File: src/rtl/imem_loader_pkg.sv
// Shared types and constants for the instruction-memory boot loader
// (imem_loader and imem_word_assembler). Optional feature macro: IMEM_LOADER_CHECKSUM_EN.
package imem_loader_pkg;

  localparam int unsigned IMEM_DEPTH      = 256;
  localparam int unsigned IMEM_WORD_W     = 32;
  localparam int unsigned WORD_ADDR_SHIFT = 2;

  typedef enum logic [2:0] {
    IDLE,
    HDR_HI,
    HDR_LO,
    DATA,
    CHK,
    DONE,
    ERR
  } loader_state_t;

  // PC-style byte address of a word slot; wraps modulo 2^32.
  function automatic logic [31:0] word_byte_addr(input logic [31:0] base,
                                                 input logic [31:0] index);
    return base + (index << WORD_ADDR_SHIFT);
  endfunction

endpackage

File: src/rtl/imem_word_assembler.sv
// Big-endian byte-to-word packer: emits a one-cycle word_valid the cycle after
// the 4th byte of a word. clear discards any partially assembled word.
module imem_word_assembler
  import imem_loader_pkg::*;
(
  input  logic                   clk,
  input  logic                   rst,
  input  logic                   clear,
  input  logic                   byte_valid,
  input  logic [7:0]             byte_data,
  output logic [IMEM_WORD_W-1:0] word,
  output logic                   word_valid
);

  logic [1:0]               byte_cnt;
  logic [IMEM_WORD_W-9:0]   partial;

  always_ff @(posedge clk) begin
    if (rst) begin
      byte_cnt   <= '0;
      partial    <= '0;
      word       <= '0;
      word_valid <= 1'b0;
    end else if (clear) begin
      byte_cnt   <= '0;
      partial    <= '0;
      word_valid <= 1'b0;
    end else begin
      word_valid <= 1'b0;
      if (byte_valid) begin
        if (byte_cnt == 2'd3) begin
          word       <= {partial, byte_data};
          word_valid <= 1'b1;
          byte_cnt   <= '0;
        end else begin
          partial  <= {partial[IMEM_WORD_W-17:0], byte_data};
          byte_cnt <= byte_cnt + 2'd1;
        end
      end
    end
  end

endmodule

File: src/rtl/imem_loader.sv
// Boot-time instruction-memory writer: header(2B count) + big-endian words, holds the CPU
// until the image is complete. Define IMEM_LOADER_CHECKSUM_EN to require an XOR trailer byte.
module imem_loader
  import imem_loader_pkg::*;
#(
  parameter int unsigned DEPTH     = IMEM_DEPTH,
  parameter logic [31:0] BASE_ADDR = 32'h0000_0000
) (
  input  logic        clk,
  input  logic        rst,
  input  logic        start,
  input  logic        in_valid,
  input  logic [7:0]  in_data,
  output logic        in_ready,
  output logic        wr_en,
  output logic [31:0] wr_addr,
  output logic [31:0] wr_data,
  output logic        cpu_hold,
  output logic        done,
  output logic        err
);

  localparam int unsigned IDX_W   = $clog2(DEPTH) + 1;
  localparam logic [31:0] DEPTH_W = 32'(DEPTH);

  loader_state_t          state;
  logic [15:0]            count;
  logic [IDX_W-1:0]       index;
  logic                   xfer;
  logic                   start_ok;
  logic                   last_word;
  logic                   final_write;
  logic                   asm_strobe;
  logic                   asm_valid;
  logic [IMEM_WORD_W-1:0] asm_word;
  logic [31:0]            next_index;
  logic [31:0]            hdr_count;
`ifdef IMEM_LOADER_CHECKSUM_EN
  logic [7:0]             csum;
`endif

  assign xfer        = in_valid & in_ready;
  assign start_ok    = start && (state == IDLE || state == DONE || state == ERR);
  assign next_index  = 32'(index) + 32'd1;
  assign last_word   = (next_index == {16'd0, count});
  assign final_write = asm_valid && last_word;
  // A byte arriving during the last word's write cycle is never data: it is the
  // trailer when checksums are enabled, otherwise surplus and dropped.
  assign asm_strobe  = xfer && (state == DATA) && !final_write;
  assign hdr_count   = {16'd0, count[15:8], in_data};

  assign wr_en   = asm_valid;
  assign wr_data = asm_word;

  imem_word_assembler u_asm (
    .clk        (clk),
    .rst        (rst),
    .clear      (start_ok),
    .byte_valid (asm_strobe),
    .byte_data  (in_data),
    .word       (asm_word),
    .word_valid (asm_valid)
  );

  always_ff @(posedge clk) begin
    if (rst) begin
      state    <= IDLE;
      in_ready <= 1'b0;
      wr_addr  <= BASE_ADDR;
      cpu_hold <= 1'b1;
      done     <= 1'b0;
      err      <= 1'b0;
      count    <= '0;
      index    <= '0;
`ifdef IMEM_LOADER_CHECKSUM_EN
      csum     <= '0;
`endif
    end else begin
      done <= 1'b0;
      case (state)
        IDLE, DONE, ERR: begin
          if (start_ok) begin
            state    <= HDR_HI;
            in_ready <= 1'b1;
            err      <= 1'b0;
            cpu_hold <= 1'b1;
            index    <= '0;
            wr_addr  <= BASE_ADDR;
`ifdef IMEM_LOADER_CHECKSUM_EN
            csum     <= '0;
`endif
          end else if (state == DONE) begin
            cpu_hold <= 1'b0;
          end
        end

        HDR_HI: begin
          if (xfer) begin
            count[15:8] <= in_data;
            state       <= HDR_LO;
`ifdef IMEM_LOADER_CHECKSUM_EN
            csum        <= csum ^ in_data;
`endif
          end
        end

        HDR_LO: begin
          if (xfer) begin
            count[7:0] <= in_data;
`ifdef IMEM_LOADER_CHECKSUM_EN
            csum       <= csum ^ in_data;
`endif
            if (hdr_count > DEPTH_W) begin
              state    <= ERR;
              err      <= 1'b1;
              in_ready <= 1'b0;
            end else if (hdr_count == 32'd0) begin
`ifdef IMEM_LOADER_CHECKSUM_EN
              state    <= CHK;
`else
              state    <= DONE;
              done     <= 1'b1;
              in_ready <= 1'b0;
`endif
            end else begin
              state <= DATA;
            end
          end
        end

        DATA: begin
`ifdef IMEM_LOADER_CHECKSUM_EN
          if (asm_strobe) csum <= csum ^ in_data;
`endif
          if (asm_valid) begin
            index   <= index + IDX_W'(1);
            wr_addr <= word_byte_addr(BASE_ADDR, next_index);
            if (last_word) begin
`ifdef IMEM_LOADER_CHECKSUM_EN
              if (!xfer) begin
                state <= CHK;
              end else if (in_data == csum) begin
                state    <= DONE;
                done     <= 1'b1;
                in_ready <= 1'b0;
              end else begin
                state    <= ERR;
                err      <= 1'b1;
                in_ready <= 1'b0;
              end
`else
              state    <= DONE;
              done     <= 1'b1;
              in_ready <= 1'b0;
`endif
            end
          end
        end

`ifdef IMEM_LOADER_CHECKSUM_EN
        CHK: begin
          if (xfer) begin
            in_ready <= 1'b0;
            if (in_data == csum) begin
              state <= DONE;
              done  <= 1'b1;
            end else begin
              state <= ERR;
              err   <= 1'b1;
            end
          end
        end
`endif

        default: begin
          state    <= IDLE;
          in_ready <= 1'b0;
        end
      endcase
    end
  end

endmodule

File: config.mk
export PLATFORM = ihp-sg13g2
export DESIGN_NAME = imem_loader
export DESIGN_NICKNAME = d
export VERILOG_FILES = /design/src/rtl/imem_loader_pkg.sv /design/src/rtl/imem_word_assembler.sv /design/src/rtl/imem_loader.sv
export SDC_FILE = /design/constraint.sdc
export NUM_CORES = 1
export LEC_CHECK = 0
export BUFFER_PORTS_ARGS = -buffer_cell sg13g2_buf_2
export CAP_MARGIN = 20
export CORE_MARGIN = 30
export CORE_UTILIZATION = 25
export DETAILED_ROUTE_END_ITERATION = 10
export PLACE_DENSITY = 0.5
export SLEW_MARGIN = 20
export SYNTH_ARGS = -nofsm -noshare
export SYNTH_HDL_FRONTEND = slang
export SYNTH_SLANG_ARGS = --single-unit
File: constraint.sdc
create_clock -name clk -period 2.4 [get_ports clk]
set_input_delay 0.24 -clock clk [delete_from_list [all_inputs] [get_ports clk]]
set_output_delay 0.24 -clock clk [all_outputs]
set_load 0.02 [all_outputs]
==> results_dict.tcl, run 1 <==
set metrics [dict create \
    p_clk_share_pct 39.1 \
    wl_um 18400 \
    final_layout_size_suffix_gt1_share_pct 11.3 \
    cp-start-kind "flop" \
    fanout_violations 1 \
    cts_buffers 17 \
    hold_violations 0 \
    p_sw_share_pct 16.8 \
    coreArea_um2 36200 \
    comb_power_share_pct 5.6 \
    p_seq_share_pct 55.4 \
    num-fill-cells 2435 \
    final_max_slew_viol_count 0 \
    grt_pass1_vias 3921 \
    postCtsSetupBuffers 0 \
    finalCritPeriodShare_pct 87.5 \
    die_w_um 252 \
    critPathKind "flop to flop" \
    die_area_um2 63600 \
    cp_max_fo 8 \
    yosysSeqAreaShare_pct 48.9 \
    cap_violations 0 \
    area_delta_synth_final_pct 18.3 \
    crit_path_end_kind "flop" \
    synth_top_area_cell "dfrbpq_1" \
    nets 710 \
    clkSinkCount 92 \
    register_area_um2 4510 \
    p_per_area_nw_per_um2 348 \
    crit_arrival_ns 2.28 \
    cts_hold_buf 0 \
    place_ws_ns 0.293 \
    worst_slack_ns 0.299 \
    root_buffer "buf_8" \
    outcome "finished with violations" \
    viasPerCell 5.17 \
    crit_chain "and4_1 > nand4_1 > xnor2_1 > nor4_2 > nand2_2 > and4_1 > buf_1 > mux2_2" \
    ys_seq_elements 92 \
    grt_usage_pct 3.93 \
    vias 3618 \
    grt-ovfl-total 0 \
    syn_area_per_cell_um2 17.5 \
    hold_slack_ns 0.168 \
    die_h_um 252 \
    gp_congestion 0.506 \
    fp-row-count 50 \
    cp.required_ns 2.58 \
    power_mw 3.80 \
    clkTransAtPathRegs_ns 0.03 \
    syn-instance-count 527 \
    yosys_warnings 1 \
    final_cell_mix "dfrbpq_1, tiehi, nor2b_1, mux2_1, buf_2" \
    cts_max_level 4 \
    multiInputGateArea_um2 3950 \
    critPathSlowestCell "and4_1" \
    peakVddDrop_uv 5220 \
    violations "max-fanout violations" \
    cts_resized 0 \
    internal-power_mw 3.16 \
    cpPeakStageDelay_ns 0.33 \
    clockBufferDepth 2 \
    leakage_nw 1620 \
    synthTopCellsByArea "dfrbpq_1, mux2_1, nor2b_1" \
    fin_setup_tns_ns 0 \
    start_util_pct 25.5 \
    ios 81 \
    rsz0062_at_grt "false" \
    drtPass1Iterations 4 \
    cts_tree "built" \
    max_freq_ghz 0.476 \
    drtAntennaViolNets 0 \
    synth_area_um2 9230 \
    path_common_cell "and4_1" \
    grt_pass1_wl_um 28000 \
    worst_pin_slew_ns 0.418 \
    port_buffers 58 \
    drc 0 \
    grt_max_degree 17 \
    placed_area_um2 10100 \
    fin_worst_skew_ns 0.00574 \
    tapCellCount 0 \
    p_switching_uw 638 \
    period_needed_ns 2.10 \
    synth.top_cell.area_share_pct 48.9 \
    hp-class "primary input to flop" \
    routedWlPerCell_um 26.3 \
    hpwlAfterDp_um 14600 \
    drt_iter0_drc 139 \
    clk_latency_ns 0.30 \
    synthDistinctLibCells 34 \
    design_area_um2 10900 \
    antenna_found_initial 0 \
    setup_viol 0 \
    slew_headroom_pct 83.3 \
    antenna_cells 0 \
]
## metal layers
metal	GRT usage, %	up-vias	routed length (um)
Metal1	-	2036	-
Metal2	9.64	1562	10200
Metal3	6.40	16	8170
Metal4	0	4	21
Metal5	0	-	18
## cell usage after synthesis
cell type,count
nand2b_1,4
xor2_1,3
buf_1,44
and4_1,2
nand2_1,41
a21oi_1,34
nor2_1,22
or3_1,2
nor4_1,3
tiehi,1
inv_1,12
mux2_2,1
buf_8,3
nor3_1,8
nand3b_1,3
xnor2_1,12
or2_1,4
a221oi_1,3
dfrbpq_1,92
o21ai_1,11
buf_16,6
nand2_2,1
buf_4,1
nor2b_1,78
a21o_1,5
and3_1,3
buf_2,1
nor4_2,2
a22oi_1,7
nand3_1,10
and2_1,44
mux2_1,58
tielo,1
nand4_1,5
## area by class of cell
cell class	count	area share, %
Clock inverter	4	0.199
Inverter	12	0.598
Timing Repair Buffer	95	7.28
Sequential cell	92	41.3
Multi-Input combinational cell	366	36.2
Clock buffer	17	6.86
Tie cell	114	7.58
## flip-flops by register name (all words and copies together), names as in the netlist
| signal | count |
|---|---|
| u_asm.word | 32 |
| u_asm.partial | 24 |
| state | 3 |
| u_asm.word_valid | 1 |
| done | 1 |
| err | 1 |
| wr_addr | 2 |
| in_ready | 1 |
| cpu_hold | 1 |
| u_asm.byte_cnt | 2 |
| index | 8 |
| count | 16 |
## stage by stage
step	std cells	utilization, %
6_report	700	30.2
5_1_grt	700	30.2
4_1_cts	700	30.2
3_5_place_dp	679	28.0
3_3_place_gp	679	28.0
2_1_floorplan	639	-
## path summary, 6_finish.rpt
kind               start            end  slack [ns]  cells past startpoint
max             index[2]  u_asm.word[5]        0.30                      8
min           in_data[7]      count[15]        0.17                      3
max reg2reg     index[2]  u_asm.word[5]        0.30                      8
min reg2reg  wr_addr[11]    wr_addr[11]        0.30                      2
## power groups by stage
stage | clock (mW) | combinational [mW] | sequential, mW
floorplan | 0 | 0.159 | 2.12
global placement | 0 | 0.211 | 2.13
detailed placement | 0 | 0.209 | 2.12
CTS | 1.52 | 0.210 | 2.10
global route | 1.58 | 0.240 | 2.11
finish | 1.48 | 0.212 | 2.11
## critical path, delay by kind of cell (launching register included)
family,cells,cell delay (ns)
buf+inv,1,0.27
flops,1,0.25
simple gates,5,1.05
xor+xnor,1,0.18
mux,1,0.23
## cells by family after synthesis
group / count (synthesis) / share of synthesized area (%)
buffers and inverters: 67 / 8.14
flip-flops: 92 / 48.9
AO/OA/AOI/OAI: 60 / 6.41
XOR/XNOR: 15 / 2.36
multiplexers: 59 / 11.6
AND/OR/NAND/NOR: 232 / 22.5
other: 2 / 0.157
No activity file was read; power rests on OpenSTA's default activity.
==> inputs of run 2 (changes only) <==
- CORE_ASPECT_RATIO: default -> 2
- REMOVE_ABC_BUFFERS: default -> 1
==> results_dict.tcl, run 2 (same netlist as run 1, synthesis figures left out) <==
set metrics [dict create \
    outcome "finished with violations" \
    violations "max-fanout violations" \
    drtPass1Iterations 4 \
    fin_worst_skew_ns 0.00734 \
    leakage_nw 1620 \
    cts_max_level 4 \
    area_delta_synth_final_pct 18.6 \
    finalCritPeriodShare_pct 87.2 \
    wl_um 18400 \
    rsz0062_at_grt "false" \
    gp_congestion 0.500 \
    worst-r2r-cell-count 9 \
    antenna_found_initial 0 \
    cts_buffers 17 \
    die_h_um 332 \
    die_area_um2 65000 \
    cap_violations 0 \
    viasPerCell 5.26 \
    final_layout_size_suffix_gt1_share_pct 11.7 \
    path_common_cell "and4_1" \
    p_per_area_nw_per_um2 347 \
    setup_viol 0 \
    root_buffer "buf_8" \
    hpwlAfterDp_um 15000 \
    hold_depth 3 \
    start_util_pct 25.4 \
    fp-row-count 71 \
    cts_resized 0 \
    crit_buf_inv 2 \
    hold_slack_ns 0.157 \
    port_buffers 58 \
    clk_latency_ns 0.30 \
    critPathSlowestCell "nand4_1" \
    grt-ovfl-total 0 \
    top_register "u_asm.word" \
    cpPeakStageDelay_ns 0.29 \
    crit_path_end_kind "flop" \
    r2r_slack_ns 0.31 \
    clockBufferDepth 2 \
    drc 0 \
    tapCellCount 0 \
    hp-class "primary input to flop" \
    die_w_um 196 \
    postCtsSetupBuffers 0 \
    grt_pass1_wl_um 27700 \
    final_cell_mix "dfrbpq_1, tiehi, nor2b_1, buf_2, mux2_1" \
    drt_iter0_drc 140 \
    critPathKind "flop to flop" \
    slew_headroom_pct 83.9 \
    vias 3689 \
    antenna_cells 0 \
    cp.required_ns 2.58 \
    clkTransAtPathRegs_ns 0.03 \
    crit_arrival_ns 2.27 \
    largest_reg_flops 32 \
    clkSinkCount 92 \
    fin_setup_tns_ns 0 \
    grt_max_degree 17 \
    reg_top3 "u_asm.word: 32 flops, u_asm.partial: 24 flops, count: 16 flops" \
    crit_chain "and4_1 > nand4_1 > xnor2_1 > nor4_2 > nand2_2 > and4_1 > buf_2 > buf_8 > mux2_1" \
    nets 711 \
    cts_tree "built" \
    drtAntennaViolNets 0 \
    hold_violations 0 \
    cp_num_cells 9 \
    cp_max_fo 8 \
    grt_pass1_vias 3802 \
    peakVddDrop_uv 16400 \
    coreArea_um2 36300 \
    period_needed_ns 2.09 \
    num-fill-cells 2473 \
    fanout_violations 1 \
    routedWlPerCell_um 26.3 \
    max_freq_ghz 0.478 \
    worst_pin_slew_ns 0.403 \
    cts_hold_buf 0 \
    final_max_slew_viol_count 0 \
    grt_usage_pct 3.91 \
    cp-start-kind "flop" \
    crit_family "simple AND/OR/NAND/NOR gates" \
    ios 81 \
]
## run 2: cell types whose count changed in the layout (fill, tap and decap cells not counted), sizes merged
| cell | change |
|---|---|
| buf | +1 |
## run 2: worst min-delay path: cells and delay by family
family                 cells  cell delay [ns]
buffers and inverters      1             0.09
AND/OR/NAND/NOR            1             0.04
AO/OA/AOI/OAI              1             0.05
## run 2: final timing paths
check	start	to
setup / recovery	index[2]	u_asm.word[21]
hold / removal	in_data[3]	count[11]
setup reg to reg	index[2]	u_asm.word[21]
hold reg to reg	count[14]	count[14]
## run 2: routing by layer
layer | routed length [um] | GRT usage [%]
Metal2 | 10300 | 10.6
Metal3 | 7400 | 5.49
Metal4 | 740 | 0.121
Metal5 | 0 | 0
## run 2: per-stage QoR
step                setup slack (ns)  util (%)  total power [mW]  instances  instance area (um2)
floorplan                      0.289         -              2.25        584                 9350
global placement               0.371      28.0              2.34        680                10200
detailed placement             0.294      28.0              2.34        680                10200
CTS                            0.284      30.1              3.84        701                10900
global route                   0.135      30.1              3.93        701                10900
finish                         0.308      30.1              3.80        701                10900
## run 2: report_power, final
group / internal, mW / switching, mW
Combinational: 0.0659 / 0.151
Sequential: 2.09 / 0.0128
Clock: 1.00 / 0.472
Total: 3.16 / 0.636
## run 2: area by class of cell
class,instances,area [um2],share of cell area (%)
Sequential cell,92,4510,41.2
Multi-Input combinational cell,366,3950,36.1
Tie cell,114,827,7.56
Timing Repair Buffer,96,822,7.51
Clock buffer,17,749,6.85
Inverter,12,65.3,0.597
Clock inverter,4,21.8,0.199
